`config.mk`:
```
export PLATFORM = ihp-sg13g2
export DESIGN_NAME = branch_resolve_unit
export DESIGN_NICKNAME = d
export VERILOG_FILES = /design/src/rtl/branch_resolve_unit.sv
export SDC_FILE = /design/constraint.sdc
export NUM_CORES = 1
export LEC_CHECK = 0
export ABC_AREA = 1
export BUFFER_PORTS_ARGS = -buffer_cell sg13g2_buf_2
export CAP_MARGIN = 10
export CORE_ASPECT_RATIO = 1.5
export CORE_MARGIN = 24
export CORE_UTILIZATION = 48
export DETAILED_ROUTE_END_ITERATION = 8
export HOLD_SLACK_MARGIN = 0.12
export PLACE_DENSITY = 0.79
export SYNTH_ARGS = -nofsm -noshare
export SYNTH_HDL_FRONTEND = slang
export SYNTH_SLANG_ARGS = --single-unit
```
`constraint.sdc`:
```
create_clock -name clk -period 2.7 [get_ports clk]
set_input_delay 0.135 -clock clk [delete_from_list [all_inputs] [get_ports clk]]
set_output_delay 0.135 -clock clk [all_outputs]
set_load 0.03 [all_outputs]
```
`src/rtl/branch_resolve_unit.sv`:
```
// Branch resolution against banked {v,c,n,z} condition-code registers, with
// per-bank in-flight flag-writer tracking and a registered redirect result.
module branch_resolve_unit #(
   parameter  int NUM_BANKS   = 2,
   parameter  int MAX_PENDING = 3,
   parameter  int PC_W        = 32,
   localparam int BANK_W      = (NUM_BANKS > 1) ? $clog2(NUM_BANKS) : 1,
   localparam int CNT_W       = $clog2(MAX_PENDING + 1)
) (
   input  logic                 clk,
   input  logic                 rst_n,
   input  logic                 flush,
   input  logic                 cc_pend_inc,
   input  logic [BANK_W-1:0]    cc_pend_bank,
   output logic [NUM_BANKS-1:0] cc_pend_full,
   input  logic                 cc_wr_en,
   input  logic [BANK_W-1:0]    cc_wr_bank,
   input  logic [3:0]           cc_wr_data,
   input  logic                 br_valid,
   output logic                 br_ready,
   input  logic [BANK_W-1:0]    br_bank,
   input  logic [3:0]           br_cond,
   input  logic                 br_pred_taken,
   input  logic [PC_W-1:0]      br_target,
   input  logic [PC_W-1:0]      br_fallthru,
   output logic                 res_valid,
   output logic                 res_taken,
   output logic                 res_mispredict,
   output logic [PC_W-1:0]      res_pc,
   output logic                 dbg_state
);

   // Branch handshake: a branch transfers on a rising edge where br_valid and
   // br_ready are both high and flush is low; the result is a one-cycle strobe.
   typedef enum logic {ST_IDLE = 1'b0, ST_EVAL = 1'b1} state_e;

   state_e              state_q, state_d;
   logic [3:0]          cc_q   [NUM_BANKS];
   logic [3:0]          cc_d   [NUM_BANKS];
   logic [CNT_W-1:0]    pend_q [NUM_BANKS];
   logic [CNT_W-1:0]    pend_d [NUM_BANKS];
   logic [BANK_W-1:0]   bank_q, bank_d;
   logic [3:0]          cond_q, cond_d;
   logic                pred_q, pred_d;
   logic [PC_W-1:0]     tgt_q, tgt_d;
   logic [PC_W-1:0]     ft_q, ft_d;
   logic                res_valid_q, res_valid_d;
   logic                res_taken_q, res_taken_d;
   logic                res_mis_q, res_mis_d;
   logic [PC_W-1:0]     res_pc_q, res_pc_d;

   logic [CNT_W-1:0]    sel_pend;
   logic                bypass;
   logic                flags_ready;
   logic [3:0]          sel_flags;
   logic                taken_now;

   // Flags are {v,c,n,z}; cond[3] inverts the base test, except 3'b111 is never.
   function automatic logic eval_cond(input logic [3:0] cond, input logic [3:0] f);
      logic z, n, c, v, base;
      z = f[0];
      n = f[1];
      c = f[2];
      v = f[3];
      case (cond[2:0])
         3'b000:  base = 1'b1;
         3'b001:  base = ~c;
         3'b010:  base = ~v;
         3'b011:  base = z;
         3'b100:  base = (n == v);
         3'b101:  base = ~z & (n == v);
         3'b110:  base = ~n;
         default: base = 1'b0;
      endcase
      return (cond[2:0] == 3'b111) ? 1'b0 : (base ^ cond[3]);
   endfunction

   assign sel_pend    = pend_q[bank_q];
   // The last outstanding writer landing this cycle lets us resolve on its data.
   assign bypass      = cc_wr_en && (cc_wr_bank == bank_q) && (sel_pend == CNT_W'(1));
   assign flags_ready = (sel_pend == '0) || bypass;
   assign sel_flags   = bypass ? cc_wr_data : cc_q[bank_q];
   assign taken_now   = eval_cond(cond_q, sel_flags);

   always_comb begin
      state_d     = state_q;
      bank_d      = bank_q;
      cond_d      = cond_q;
      pred_d      = pred_q;
      tgt_d       = tgt_q;
      ft_d        = ft_q;
      res_valid_d = 1'b0;
      res_taken_d = res_taken_q;
      res_mis_d   = res_mis_q;
      res_pc_d    = res_pc_q;

      for (int b = 0; b < NUM_BANKS; b++) begin
         logic inc_b, wr_b;
         inc_b     = cc_pend_inc && (cc_pend_bank == BANK_W'(b));
         wr_b      = cc_wr_en && (cc_wr_bank == BANK_W'(b));
         cc_d[b]   = wr_b ? cc_wr_data : cc_q[b];
         pend_d[b] = pend_q[b];
         if (flush) begin
            pend_d[b] = '0;
         end else if (inc_b && !wr_b && (pend_q[b] != CNT_W'(MAX_PENDING))) begin
            pend_d[b] = pend_q[b] + CNT_W'(1);
         end else if (wr_b && !inc_b && (pend_q[b] != '0)) begin
            pend_d[b] = pend_q[b] - CNT_W'(1);
         end
      end

      if (flush) begin
         state_d = ST_IDLE;
      end else begin
         case (state_q)
            ST_IDLE: begin
               if (br_valid) begin
                  bank_d  = br_bank;
                  cond_d  = br_cond;
                  pred_d  = br_pred_taken;
                  tgt_d   = br_target;
                  ft_d    = br_fallthru;
                  state_d = ST_EVAL;
               end
            end
            ST_EVAL: begin
               if (flags_ready) begin
                  res_valid_d = 1'b1;
                  res_taken_d = taken_now;
                  res_mis_d   = taken_now ^ pred_q;
                  res_pc_d    = taken_now ? tgt_q : ft_q;
                  state_d     = ST_IDLE;
               end
            end
            default: state_d = ST_IDLE;
         endcase
      end
   end

   always_ff @(posedge clk or negedge rst_n) begin
      if (!rst_n) begin
         state_q     <= ST_IDLE;
         bank_q      <= '0;
         cond_q      <= '0;
         pred_q      <= 1'b0;
         tgt_q       <= '0;
         ft_q        <= '0;
         res_valid_q <= 1'b0;
         res_taken_q <= 1'b0;
         res_mis_q   <= 1'b0;
         res_pc_q    <= '0;
         for (int b = 0; b < NUM_BANKS; b++) begin
            cc_q[b]   <= 4'b0000;
            pend_q[b] <= '0;
         end
      end else begin
         state_q     <= state_d;
         bank_q      <= bank_d;
         cond_q      <= cond_d;
         pred_q      <= pred_d;
         tgt_q       <= tgt_d;
         ft_q        <= ft_d;
         res_valid_q <= res_valid_d;
         res_taken_q <= res_taken_d;
         res_mis_q   <= res_mis_d;
         res_pc_q    <= res_pc_d;
         for (int b = 0; b < NUM_BANKS; b++) begin
            cc_q[b]   <= cc_d[b];
            pend_q[b] <= pend_d[b];
         end
      end
   end

   always_comb begin
      for (int b = 0; b < NUM_BANKS; b++) begin
         cc_pend_full[b] = (pend_q[b] == CNT_W'(MAX_PENDING));
      end
   end

   assign br_ready       = (state_q == ST_IDLE);
   assign dbg_state      = (state_q == ST_EVAL);
   assign res_valid      = res_valid_q;
   assign res_taken      = res_taken_q;
   assign res_mispredict = res_mis_q;
   assign res_pc         = res_pc_q;

endmodule

```
== Yosys cells after proc, flatten, opt, wreduce, memory -nomap -nowiden ==
Cells that the tools add are included.

* Register bits: 118
* Output and inout port bits: 39

* Add/subtract/negate cells: 4
* $lt $le $gt $ge: 1
* Equality and inequality tests: 14
* Multiplexer cells: 23
* Bitwise gates (word level): 12
* Reduce and logical (&&, ||, !) cells: 27

{| class="wikitable"
|+ Operators by type and width
! operator !! count
|-
| 2-to-1 mux 32 bit || 1
|-
| 2-to-1 mux 2 bit || 9
|-
| 2-to-1 mux 4 bit || 4
|-
| logical AND 1 bit || 14
|-
| == test 3 bit, second input constant || 4
|-
| inverter 1 bit || 8
|-
| 2-to-1 mux 1 bit || 7
|-
| case mux 1 bit (7 select lines) || 1
|-
| == test 3 x 2 -> 1 bit, second input constant || 2
|-
| AND reduction 3 bit || 2
|-
| nonzero test 3 bit || 2
|-
| adder 2 x 1 -> 2 bit, second input constant || 2
|-
| == test 2 bit, second input constant || 2
|-
| zero test 1 bit || 4
|-
| != test 2 bit, second input constant || 2
|-
| nonzero test 2 bit || 2
|-
| subtractor 2 x 1 -> 2 bit, second input constant || 2
|-
| == test 3 x 1 -> 1 bit, second input constant || 1
|-
| zero test 3 bit || 1
|-
| == test 1 bit || 2
|-
| == test 2 x 1 -> 1 bit, second input constant || 1
|-
| greater-or-equal comparator 2 bit, second input constant || 1
|-
| zero test 2 bit || 1
|-
| inverter 1 -> 2 bit || 1
|-
| 4 further kinds || 5
|}

== Logic depth before layout (Yosys ltp) ==
Gate-level depths: netlist of the first run.

* Depth after elaboration: 13
* Depth in mapped cells: 22
* Gate-level depth less buffers: 18

== Least setup slack after synthesis of the first run ==
No wires, ideal clock.

* Path type: register to register
* Start: register bank_q
* End: register res_mis_q, in the netlist res_mispredict
* Arrival: 1.479 ns
* Required time: 2.583 ns
* Path slack: 1.103 ns
* Cell stages (with the launch flop): 21
* Period minus slack after synthesis: 1.597 ns
* Cells stage by stage: dfrbpq_1 -> inv_4 -> buf_8 -> nand2_2 -> nand2_2 -> nor2_2 -> nand2_2 -> o21ai_1 -> nor2_1 -> nor2_2 -> nand2_1 -> nand2_2 -> nand3_1 -> nand2_2 -> buf_8 -> nand2_2 -> buf_8 -> buf_16 -> nand2_2 -> nand3_1 -> nand2_1

* Cells in the longest elaborated chain, start to end: 13
* Elaborated cells between the ends (all ways): 25

{| class="wikitable"
|+ Ends and longest elaborated chain
! what !! line !! text
|-
| from (decl) || 42 || <nowiki>logic [BANK_W-1:0] bank_q, bank_d;</nowiki>
|-
| from (signal assigned) || 158 || <nowiki>bank_q <= bank_d;</nowiki>
|-
| inverter 1 -> 2 bit (not written as such) || 78, 82 ||
|-
| 2-to-1 mux 2 bit (not written as such) (3 in a row) || 78 || <nowiki>assign sel_pend = pend_q[bank_q];</nowiki>
|-
| == test 2 x 1 -> 1 bit || 80 || <nowiki>assign bypass = cc_wr_en && (cc_wr_bank == bank_q) && (sel_pend == CNT_W'(1));</nowiki>
|-
| logical AND 1 bit || 80 ||
|-
| 2-to-1 mux 4 bit || 82 || <nowiki>assign sel_flags = bypass ? cc_wr_data : cc_q[bank_q];</nowiki>
|-
| == test 1 bit or inverter 1 bit (tied branches) || 70, 71 ||
|-
| bitwise AND 1 bit || 71 || <nowiki>3'b101: base = ~z & (n == v);</nowiki>
|-
| case mux 1 bit (7 select lines) || 65 || <nowiki>case (cond[2:0])</nowiki>
|-
| bitwise XOR 1 bit || 75 || <nowiki>return (cond[2:0] == 3'b111) ? 1'b0 : (base ^ cond[3]);</nowiki>
|-
| 2-to-1 mux 1 bit || 75 ||
|-
| bitwise XOR 1 bit || 130 || <nowiki>res_mis_d = taken_now ^ pred_q;</nowiki>
|-
| to (signal assigned) || 165 || <nowiki>res_mis_q <= res_mis_d;</nowiki>
|-
| to (decl) || 49 || <nowiki>logic res_mis_q, res_mis_d;</nowiki>
|}

Several ways; a longest one is shown, not always the timed one. The select of a mux whose other input is x is not followed.
A chain may end at the register's enable or synchronous reset.

== Final worst setup path of the first run ==
* Start: register bank_q
* End: register res_pc_q[30], in the netlist res_pc[30]

* Cells in the longest elaborated chain, start to end: 13
* Elaborated cells between the ends (all ways): 25

{| class="wikitable"
|+ Ends and longest elaborated chain
! what !! line !! text
|-
| inverter 1 -> 2 bit (not written as such) || 78, 82 ||
|-
| 2-to-1 mux 2 bit (not written as such) (3 in a row) || 78 ||
|-
| == test 2 x 1 -> 1 bit || 80 ||
|-
| logical AND 1 bit || 80 ||
|-
| 2-to-1 mux 4 bit || 82 ||
|-
| == test 1 bit or inverter 1 bit (tied branches) || 70, 71 ||
|-
| bitwise AND 1 bit || 71 ||
|-
| case mux 1 bit (7 select lines) || 65 ||
|-
| bitwise XOR 1 bit || 75 ||
|-
| 2-to-1 mux 1 bit || 75 ||
|-
| 2-to-1 mux 32 bit || 131 || <nowiki>res_pc_d = taken_now ? tgt_q : ft_q;</nowiki>
|-
| to (signal assigned) || 166 || <nowiki>res_pc_q <= res_pc_d;</nowiki>
|-
| to (decl) || 50 || <nowiki>logic [PC_W-1:0] res_pc_q, res_pc_d;</nowiki>
|}

Several ways; a longest one is shown, not always the timed one. The select of a mux whose other input is x is not followed.

==> out/metrics.yaml, run 1 <==
setup_path:
  critical_path.startpoint_type: "flop"
  ff2ff_setup_slack_ns: 0.48
  cp_slowest_cell: "dfrbpq_1"
  crit_family: "simple AND/OR/NAND/NOR gates"
  timing.critical_path.slowest_cell_delay_ns: 0.22
  reg2reg_depth: 20
  cp_cell_sequence: "inv_4 > buf_1 > nand3_1 > nand2_2 > nand2_2 > nand2b_1 > nand2_1 > nand2_2 > nand3_1 > nand2_1 > nand2_2 > nand2_2 > nand2_2 > nand2_2 > buf_1 > buf_1 > buf_1 > nand3_1 > nand3_1 > nand2_1"
  timing.critical_path.buf_inv: 5
  crit_type: "flop to flop"
  path_depth: 20
  end_kind: "flop"
  crit_path_max_fanout: 8
  arrival_ns: 2.46
  critical_path_required_ns: 2.94
  cpMostUsedCell: "nand2_2"
synthesis:
  ys_ff_latch: 118
  syn_avg_cell_area_um2: 15.66
  synth_top_area_cell: "dfrbpq_1"
  ys_seq_area_frac: 0.5644
  synth_area_leaders: "dfrbpq_1 (56%), nand3_1 (7.5%), nand2_1 (7.4%), a21oi_1 (6.6%), nor2_1 (5.3%)"
  synth_cells: 654
  yosysUniqueCellTypes: 20
  synth_fp_nets: 736
  synth_top_area_share: 0.5644
  synth-main-ff-cell: "dfrbpq_1"
  synth_area_um2: 10240
  yosys_warnings: 1
place:
  gp_congestion: 0.5507
  postPlaceCellArea_um2: 11390
  place_inst: 806
  placement.io_buffers: 120
  post-dp-hpwl_mm: 17.37
sta:
  rsz0062_at_grt: "false"
  max_clock_freq_mhz: 450.0
  fin_skew_ns: 0.009008
  tightest_slew_ns: 0.3562
  hold_ws_ns: 0.1670
  slew_violations: 0
  fin_crit_sh: 0.8230
  hold_viol: 0
  setup_violations: 0
  tns_ns: 0
  relSlewSlack: 0.8579
  finalCriticalPeriod_ns: 2.222
  drv_fanout: 1
floorplanning:
  dieArea_um2: 37950
  taps: 0
  initial_core_util: 0.4948
  die_h_um: 226.9
  design.portCount: 121
  rows: 46
  die_x_um: 167.3
  coreArea_um2: 20700
cells_and_area:
  final_util: 0.6845
  final_area_um2: 14170
  insertedDiodeCount: 0
  nFillCells: 927
  drive_above_1_share: 0.2298
  final_cells: 940
  syn_to_final_growth_pct: 38.33
  finalNetCount: 1014
hold_path:
  hold_class: "input port to flop"
  whs_path_depth: 4
clock_tree:
  insertion_delay_ns: 0.36
  clkTransAtPathRegs_ns: 0.02
  cts_tree: "built"
  htreeDepth: 5
  cts_setup_buffers: 0
  cts-resized-gates: 0
  clock-sinks: 118
  clock_tree.root_cell: "buf_8"
  cts_buffers: 49
  cts_hold_buf: 75
  clockBufferDepth: 3
global_route:
  grt_pass1_wl_mm: 36.91
  grtUsagemetal3: 0.1165
  grt_util_all_layers: 0.08511
  use_metal2: 0.2334
  grt_max_degree: 17
  grt_use_metal4: 0.004953
  grt_pass1_vias: 5389
  overflow: 0
  top_usage_layer: "Metal2"
  antenna_found_initial: 0
status:
  violations: "fanout limit"
  outcome: "finished, violations left"
pwr:
  vdd_drop_max_uv: 7036
  power_density_nw_per_um2: 487.8
  leakagePower_uw: 0.5401
route:
  final_antenna_net_count: 0
  wire_per_inst_um: 25.21
  drtIter0Drc: 269
  vias: 5318
  drc: 0
  routed_via_density: 5.657
  wl_mm: 23.69
  firstDrtPassIters: 4
job:
  cap_violations: 0
[registers in the layout, summed over array words and instances (netlist names)]
signal,cells
ft_q,32
res_pc,32
tgt_q,32
cc_q,8
cond_q,4
pend_q,4
bank_q,1
dbg_state,1
pred_q,1
res_mispredict,1
res_taken,1
res_valid,1
[where the power goes]
group | switching, µW | total [µW] | internal, µW
Clock | 685 | 2450 | 1760
Sequential | 140 | 3080 | 2940
Combinational | 881 | 1380 | 501
[kinds of logic (layout without fill, tap and decap cells)]
logic type	after synthesis	count (layout)	share of synthesized area
and+or+nand+nor	320	320	0.2609
DFF	118	118	0.5644
buffers and inverters	121	407	0.08857
AOI/OAI and AO/OA	93	93	0.08255
muxes	2	2	0.003543
[cell usage in the layout, fill, tap and decap left out, types with 2 or more instances in the layout]
cell type,synthesis,final
nand2_1,104,104
buf_2,8,120
dlygate4sd3_1,0,75
nand2_2,43,43
o21ai_1,17,17
a21oi_1,75,75
nand2b_1,6,6
nor2_1,75,75
nand3_1,85,85
nor2b_1,2,2
nor2_2,2,2
buf_1,22,68
dfrbpq_1,118,118
buf_16,3,16
nand3b_1,2,2
inv_1,84,94
mux2_1,2,2
buf_8,3,33
[through the flow]
step,setup slack (ns),power [µW]
after floorplan,1.103,4028
after global placement,0.7122,4355
after detailed placement,0.5097,4415
after CTS,0.4773,6940
after global routing,0.2641,7191
final,0.4779,6912
[final cells by class]
| type | count | area (µm²) | share of cell area |
|---|---|---|---|
| Clock buffer | 49 | 1504 | 0.1062 |
| Inverter | 85 | 468.1 | 0.03304 |
| Clock inverter | 10 | 54.43 | 0.003842 |
| Multi-Input combinational cell | 415 | 3554 | 0.2509 |
| Timing Repair Buffer | 263 | 2807 | 0.1981 |
| Sequential cell | 118 | 5781 | 0.4080 |
[synthesized netlist by cell type (3+ instances only)]
cell      number
buf_16         3
dfrbpq_1     118
nand2_1      104
nand2b_1       6
a21oi_1       75
nor2_1        75
nand2_2       43
inv_1         84
o21ai_1       17
buf_1         22
buf_2          8
nand3_1       85
buf_8          3
[path summary, 6_finish.rpt]
check                                       from                endpoint
min in group asynchronous                  rst_n  res_pc[13]$_DFFE_PN0P_
max in group asynchronous                  rst_n   pend_q[3]$_DFFE_PN0P_
setup / recovery              bank_q$_DFFE_PN0P_  res_pc[30]$_DFFE_PN0P_
hold reg to reg            tgt_q[11]$_DFFE_PN0P_   tgt_q[11]$_DFFE_PN0P_
hold / removal                          cc_wr_en     cc_q[7]$_DFFE_PN0P_
setup reg to reg              bank_q$_DFFE_PN0P_  res_pc[30]$_DFFE_PN0P_
[worst min-delay path: cells and delay by family]
family / cells / cell delay [ns]
simple gates: 1 / 0.05
buf+inv: 2 / 0.23
compound gates: 1 / 0.08
[metal layers]
metal   vias up  routed length [µm]  part of all wire
Metal1     2727                   -                 -
Metal2     2415               13220              0.56
Metal3      174                9343              0.39
Metal4        2                1116             0.047
Metal5        -                  18           0.00076
(Power assumes the default switching activity.)
==> run 2: changes to the inputs <==
--- a/config.mk
+++ b/config.mk
@@ -5,7 +5,7 @@
 export SDC_FILE = /design/constraint.sdc
 export NUM_CORES = 1
 export LEC_CHECK = 0
-export ABC_AREA = 1
+export ABC_AREA = 0
 export BUFFER_PORTS_ARGS = -buffer_cell sg13g2_buf_2
 export CAP_MARGIN = 10
 export CORE_ASPECT_RATIO = 1.5
@@ -13,7 +13,7 @@
 export CORE_UTILIZATION = 48
 export DETAILED_ROUTE_END_ITERATION = 8
 export HOLD_SLACK_MARGIN = 0.12
-export PLACE_DENSITY = 0.79
+export PLACE_DENSITY = 0.82
 export SYNTH_ARGS = -nofsm -noshare
 export SYNTH_HDL_FRONTEND = slang
 export SYNTH_SLANG_ARGS = --single-unit
==> constraint.sdc (replaced) <==
create_clock -name clk -period 1.84 [get_ports clk]
set_input_delay 0.092 -clock clk [delete_from_list [all_inputs] [get_ports clk]]
set_output_delay 0.092 -clock clk [all_outputs]
set_load 0.03 [all_outputs]
==> run 2 against run 1 <==
Effect of this change: the flow still finishes with violations (fanout limit); power increased by 50%; synthesized cell count fell by 17%; via count rose by 0.79%; hold slack lost 0.0029 ns; design area is 6.5% higher; sequential power increased by 51%; non-clock buffer count rose by 32; combinational power rose by 53%; critical endpoint is now res_pc[23]$_DFFE_PN0P_.
==> out/metrics.yaml, run 2 <==
status:
  outcome: "finished, violations left"
  violations: "fanout limit"
pwr:
  leakagePower_uw: 0.5708  # +5.7%
  vdd_drop_max_uv: 13760  # +96%
  combPwrFrac: 0.203  # +0.003
  p_int_uw: 7972  # +53%
  p_clk_frac: 0.350  # -0.004
  netSwitchingPower_uw: 2425  # +42%
  switching_share: 0.2332  # -0.01355
  power_density_nw_per_um2: 689.3  # +41%
  seq_power_share: 0.447  # about the same
  power.total_uw: 10400  # +50%
sta:
  max_clock_freq_mhz: 576.7  # +28%
  fin_crit_sh: 0.9423  # +0.1193
  drv_fanout: 1  # unchanged
  rsz0062_at_grt: "true"
  hold_ws_ns: 0.1641  # -0.002903 ns
  setup_violations: 0  # unchanged
  fin_skew_ns: 0.009523  # +0.0005154 ns
  finalCriticalPeriod_ns: 1.734  # -0.4882 ns
  hold_viol: 0  # unchanged
  slew_violations: 0  # unchanged
  tightest_slew_ns: 0.3995  # +0.04332 ns
  setup_slack_ns: 0.1061  # -0.3718 ns
  relSlewSlack: 0.8407  # -0.01728
floorplanning:
  dieArea_um2: 39270  # +3.5%
  coreArea_um2: 21660  # +4.6%
  rows: 47  # +2.2%
  initial_core_util: 0.4947  # about the same
  die_h_um: 231.0  # +1.8%
  taps: 0  # unchanged
  design.portCount: 121  # unchanged
  die_x_um: 170.0  # +1.6%
cells_and_area:
  final_util: 0.6963  # +0.01183
  final_cells: 853  # -9.3%
  ff_latch_area_um2: 5788  # +0.13%
  multi_input_area_um2: 4293  # +21%
  final_cell_mix: "buf_2 (129), dfrbpq_1 (114), dlygate4sd3_1 (84)"
  syn_to_final_growth_pct: 40.76
  drive_above_1_share: 0.2509  # +0.02109
  nFillCells: 881  # -5.0%
  finalNetCount: 927  # -8.6%
  mostFrequentLayoutCell: "buf_2"
  insertedDiodeCount: 0  # unchanged
clock_tree:
  cts_tree: "built"
  cts_buffers: 49  # unchanged
  htreeDepth: 5  # unchanged
  clock_tree.root_cell: "buf_8"
  clkTransAtPathRegs_ns: 0.03  # about the same
  insertion_delay_ns: 0.37  # about the same
  clock-sinks: 118  # unchanged
  clockBufferDepth: 3  # unchanged
route:
  drc: 0  # unchanged
  firstDrtPassIters: 5  # +1
  drtIter0Drc: 319  # +19%
  wire_per_inst_um: 30.93  # +23%
  wl_metal4_mm: 1.256  # +13%
  wl_metal2_mm: 14.96  # +13%
  vias: 5360  # +0.79%
  routed_via_density: 6.284  # +11%
  wl_mm: 26.38  # +11%
  dr_wl_metal3_mm: 10.17  # +8.8%
  final_antenna_net_count: 0  # unchanged
global_route:
  antenna_found_initial: 0  # unchanged
  grt_max_degree: 17  # unchanged
  grt_pass1_vias: 5365  # -0.45%
  grt_pass1_wl_mm: 39.45  # +6.9%
  grt_util_all_layers: 0.08877  # +0.003662
  overflow: 0  # unchanged
synthesis:
  yosysUniqueCellTypes: 36  # +80%
  yosysMostFrequentCell: "dfrbpq_1"
  synth_area_leaders: "dfrbpq_1 (54%), mux2_1 (13%), nand3b_1 (3.9%), and2_1 (3.6%), a22oi_1 (3.5%)"
  ys_ff_latch: 118  # unchanged
  synth_common_cells: "dfrbpq_1 (118), mux2_1 (77), nand2_1 (46)"
  yosys_warnings: 1  # unchanged
  synth_top_area_share: 0.5395  # -0.02488
  ys_seq_area_frac: 0.5395  # -0.02488
  synth-main-ff-cell: "dfrbpq_1"
  synth_fp_nets: 625  # -15%
  syn_avg_cell_area_um2: 19.73  # +26%
  synth_top_area_cell: "dfrbpq_1"
  synth_area_um2: 10720  # +4.6%
  synth_cells: 543  # -17%
setup_path:
  crit_type: "flop to flop"
  end_kind: "flop"
  critical_path_required_ns: 2.07  # -0.87 ns
  ff2ff_setup_slack_ns: 0.11  # -0.37 ns
  critical_path.startpoint_type: "flop"
  arrival_ns: 1.97  # -0.49 ns
  crit_path_max_fanout: 6  # -2
place:
  dp_slack_ns: -0.06387  # -0.5736 ns
  placement.io_buffers: 120  # unchanged
  place_inst: 702  # -13%
  post-dp-hpwl_mm: 17.83  # +2.6%
  gp_congestion: 0.5346  # -2.9%
job:
  cap_violations: 0  # unchanged
hold_path:
  hold_class: "input port to asynchronous set/reset pin"
[run 2: cell count changes in the layout (fill, tap and decap cells not counted), moves of 31 or more]
cell and change:
inv_1 -76, mux2_1 +75, a21oi_1 -67, nand2_1 -58, nand3_1 -50, and2_1 +42, nand2_2 -42, nor2_1 -42
a22oi_1 +34, nand3b_1 +31
[run 2: power by group through the flow]
stage          Clock (µW)  Sequential [µW]  Combinational [µW]
2_1_floorplan           0             4870                 963
3_3_place_gp            0             4630                1720
3_5_place_dp            0             4650                1780
4_1_cts              3630             4640                1930
5_1_grt              3800             4700                2250
6_report             3640             4650                2110
[run 2: layout make-up]
cell class | instances | area share
clock inverters | 10 | 0.003609
repair buffers | 295 | 0.2247
inverters | 9 | 0.003609
multi-input cells | 372 | 0.2846
flip-flops and latches | 118 | 0.3837
clock buffers | 49 | 0.09972
[run 2: worst paths after layout]
check,start,end,cells after the start
setup / recovery,pend_q[0]$_DFFE_PN0P_,res_pc[23]$_DFFE_PN0P_,12
hold / removal,rst_n,ft_q[22]$_DFFE_PN0P_,2
setup reg to reg,pend_q[0]$_DFFE_PN0P_,res_pc[23]$_DFFE_PN0P_,12
hold reg to reg,cc_q[0]$_DFFE_PN0P_,cc_q[0]$_DFFE_PN0P_,2
max in group asynchronous,rst_n,res_pc[31]$_DFFE_PN0P_,4
min in group clk,cc_wr_en,cc_q[0]$_DFFE_PN0P_,4
[run 2: critical path: stages, from the launching register on]
cell and delay (ns):
dfrbpq_2 0.21, nor2b_2 0.12, a22oi_1 0.16, nor2_2 0.10, mux2_2 0.20, or2_2 0.14
a221oi_1 0.16, buf_4 0.15, buf_8 0.08, buf_16 0.07, buf_8 0.06, nor2_1 0.03
nand3b_1 0.10
[run 2: metal layers]
metal,GRT usage,vias up,share of wire
Metal2,0.2419,2534,0.57
Metal5,0,-,0
Metal4,0.003585,0,0.048
Metal3,0.1221,208,0.39
Metal1,-,2618,-
[run 2: logic make-up after synthesis]
kind of cell	count (synthesis)	share of synthesized area
AND/OR/NAND/NOR	226	0.1925
flip-flops	118	0.5395
multiplexers	80	0.1377
AO/OA/AOI/OAI	62	0.06135
buffers and inverters	53	0.06350
XOR/XNOR	4	0.005419
[run 2: through the flow]
step	TNS, ns	instance area [µm²]
floorplan	0	10720
global placement	0	11890
detailed placement	-0.2687	11890
CTS	0	14840
global route	-0.6346	15080
finish	0	15080
[run 2: repair_timing]
action | in CTS | in global routing
pin swaps | 1 | 7
endpoints found under the hold margin | 83 | 0
gates resized for setup | 3 | 27
endpoints found under the setup margin | 12 | 28
setup buffers | 1 | 9
hold buffers | 84 | 0
==> run 3: changes to the inputs <==
--- a/config.mk
+++ b/config.mk
@@ -14,6 +14,7 @@
 export DETAILED_ROUTE_END_ITERATION = 8
 export HOLD_SLACK_MARGIN = 0.12
 export PLACE_DENSITY = 0.82
+export REMOVE_ABC_BUFFERS = 1
 export SYNTH_ARGS = -nofsm -noshare
 export SYNTH_HDL_FRONTEND = slang
 export SYNTH_SLANG_ARGS = --single-unit
==> run 3 against run 2 <==
Effect of this change: the flow still finishes with violations (fanout limit); combinational power is 11% higher; power grew 2.0%; via count down 1.3%; design area grew 1.5%; maximum frequency shrank 2.0%; sequential power barely moved; critical path depth increased by 1; highest routed layer unchanged.
==> out/metrics.yaml, run 3 (synthesized netlist as in run 2, its figures left out) <==
sta:
  tightest_slew_ns: 0.3858  # -0.01374 ns
  max_clock_freq_mhz: 565.1  # -2.0%
  finalCriticalPeriod_ns: 1.770  # +0.03575 ns
  relSlewSlack: 0.8461  # +0.005480
  fin_crit_sh: 0.9618  # +0.01943
  setup_violations: 0  # unchanged
  hold_viol: 0  # unchanged
  slew_violations: 0  # unchanged
  setup_slack_ns: 0.07035  # -0.03575 ns
  drv_fanout: 1  # unchanged
  rsz0062_at_grt: "true"
  fin_skew_ns: 0.009594  # +0.00007084 ns
setup_path:
  ff2ff_setup_slack_ns: 0.07  # -0.04 ns
  crit_type: "flop to flop"
  timing.critical_path.slowest_cell_delay_ns: 0.25  # +0.04 ns
  reg2reg_depth: 13  # +1
  critical_path.startpoint_type: "flop"
  endpoint: "res_pc[20]$_DFFE_PN0P_"
  crit_path_max_fanout: 8  # +2
  timing.critical_path.buf_inv: 5  # +1
  crit_family: "simple AND/OR/NAND/NOR gates"
  timing.critical_path.from: "pend_q[2]$_DFFE_PN0P_"
  r2r_start: "pend_q[2]$_DFFE_PN0P_"
  cpMostUsedCell: "buf_1"
  arrival_ns: 2.01  # +0.04 ns
  cp_slowest_cell: "dfrbpq_1"
  cp_cell_sequence: "nor2b_1 > a22oi_1 > nor2_2 > mux2_2 > or2_2 > a221oi_1 > buf_1 > buf_2 > buf_8 > buf_16 > buf_1 > nand2_2 > nand3b_1"
  path_depth: 13  # +1
  critical_path_required_ns: 2.08  # about the same
  r2r_end: "res_pc[20]$_DFFE_PN0P_"
  end_kind: "flop"
cells_and_area:
  drive_above_1_share: 0.2734  # +0.02249
  multi_input_area_um2: 4338  # +1.1%
  mostFrequentLayoutCell: "buf_2"
  final_area_um2: 15310  # +1.5%
  finalNetCount: 930  # +0.32%
  ff_latch_area_um2: 5784  # about the same
  final_cell_mix: "buf_2 (136), dfrbpq_1 (116), dlygate4sd3_1 (85)"
  insertedDiodeCount: 0  # unchanged
  syn_to_final_growth_pct: 42.89
  nFillCells: 863  # -2.0%
floorplanning:
  rows: 47  # unchanged
  die_h_um: 231.0  # unchanged
  taps: 0  # unchanged
  initial_core_util: 0.4947  # unchanged
  design.portCount: 121  # unchanged
  dieArea_um2: 39270  # unchanged
  die_x_um: 170.0  # unchanged
  coreArea_um2: 21660  # unchanged
global_route:
  grt_max_degree: 17  # unchanged
  grt_pass1_vias: 5424  # +1.1%
  grt_util_all_layers: 0.08892  # +0.0001497
  antenna_found_initial: 0  # unchanged
  grt_pass1_wl_mm: 39.48  # about the same
  overflow: 0  # unchanged
status:
  outcome: "finished, violations left"
  violations: "fanout limit"
clock_tree:
  cts_tree: "built"
  clock-sinks: 118  # unchanged
  clock_tree.root_cell: "buf_8"
  clockBufferDepth: 3  # unchanged
  cts_buffers: 49  # unchanged
  insertion_delay_ns: 0.36  # about the same
  clkTransAtPathRegs_ns: 0.03  # about the same
  htreeDepth: 5  # unchanged
place:
  gp_congestion: 0.5329  # -0.32%
  placement.io_buffers: 120  # unchanged
  postPlaceCellArea_um2: 11840  # -0.40%
  dp_slack_ns: -0.1712  # -0.1073 ns
  post-dp-hpwl_mm: 17.65  # -1.0%
pwr:
  vdd_drop_max_uv: 15600  # +13%
  leakagePower_uw: 0.5662  # -0.82%
  power_density_nw_per_um2: 692.9  # +0.52%
job:
  cap_violations: 0  # unchanged
route:
  drtIter0Drc: 282  # -12%
  wl_mm: 26.02  # -1.4%
  wire_per_inst_um: 30.39  # -1.7%
  firstDrtPassIters: 4  # -1
  final_antenna_net_count: 0  # unchanged
  drc: 0  # unchanged
  vias: 5289  # -1.3%
  routed_via_density: 6.179  # -1.7%
hold_path:
  hold_class: "input port to flop"
==> run 3: worst min-delay path by stage <==
stage,from,endpoint,slack (ns),depth (start not counted)
finish,br_valid,ft_q[27]$_DFFE_PN0P_,0.14,5
global route,br_valid,ft_q[27]$_DFFE_PN0P_,0.14,5
CTS,br_valid,ft_q[27]$_DFFE_PN0P_,0.14,5
detailed placement,flush,pend_q[2]$_DFFE_PN0P_,0.25,2
global placement,flush,pend_q[2]$_DFFE_PN0P_,0.25,2
floorplan,flush,pend_q[0]$_DFFE_PN0P_,0.14,1
==> run 3: cell type report <==
class | instances | share of cell area
Timing Repair Buffer | 298 | 0.2338
Inverter | 9 | 0.003318
Clock inverter | 10 | 0.003555
Multi-Input combinational cell | 372 | 0.2833
Clock buffer | 49 | 0.09823
Sequential cell | 118 | 0.3778
==> run 3: report_power, final <==
part | switching, µW | total (µW) | internal [µW]
Clock | 1060 | 3650 | 2590
Combinational | 1140 | 2340 | 1200
Sequential | 288 | 4620 | 4340
==> run 3: per-layer routing <==
| metal | track usage | up-vias | wire length (µm) |
|---|---|---|---|
| Metal4 | 0.002352 | 0 | 1025 |
| Metal5 | 0 | - | 0 |
| Metal3 | 0.1262 | 166 | 10380 |
| Metal1 | - | 2617 | - |
| Metal2 | 0.2386 | 2506 | 14610 |
==> run 3: metrics by stage <==
step                TNS, ns    util  std cells  power, µW  hold WS, ns
finish                    0  0.7069        856      10610       0.1435
global route        -0.9485  0.7069        856      10950       0.1407
CTS                       0  0.6849        849      10160       0.1403
detailed placement   -1.656  0.5468        702       6381       0.2534
global placement          0  0.5465        701       6299       0.2490
floorplan           -217.00       -        499       5634       0.1447
==> run 3: tightest hold or removal path, stage by stage <==
cell    delay [ns]
buf_2         0.06
inv_1         0.03
nor3_1        0.06
buf_1         0.10
mux2_1        0.10
==> run 3: repair_timing <==
action,CTS,global route
pin swaps,2,22
setup buffers,3,7
hold buffers,85,0
gates resized for setup,10,57
hold endpoints to repair,85,0
endpoints found under the setup margin,25,33
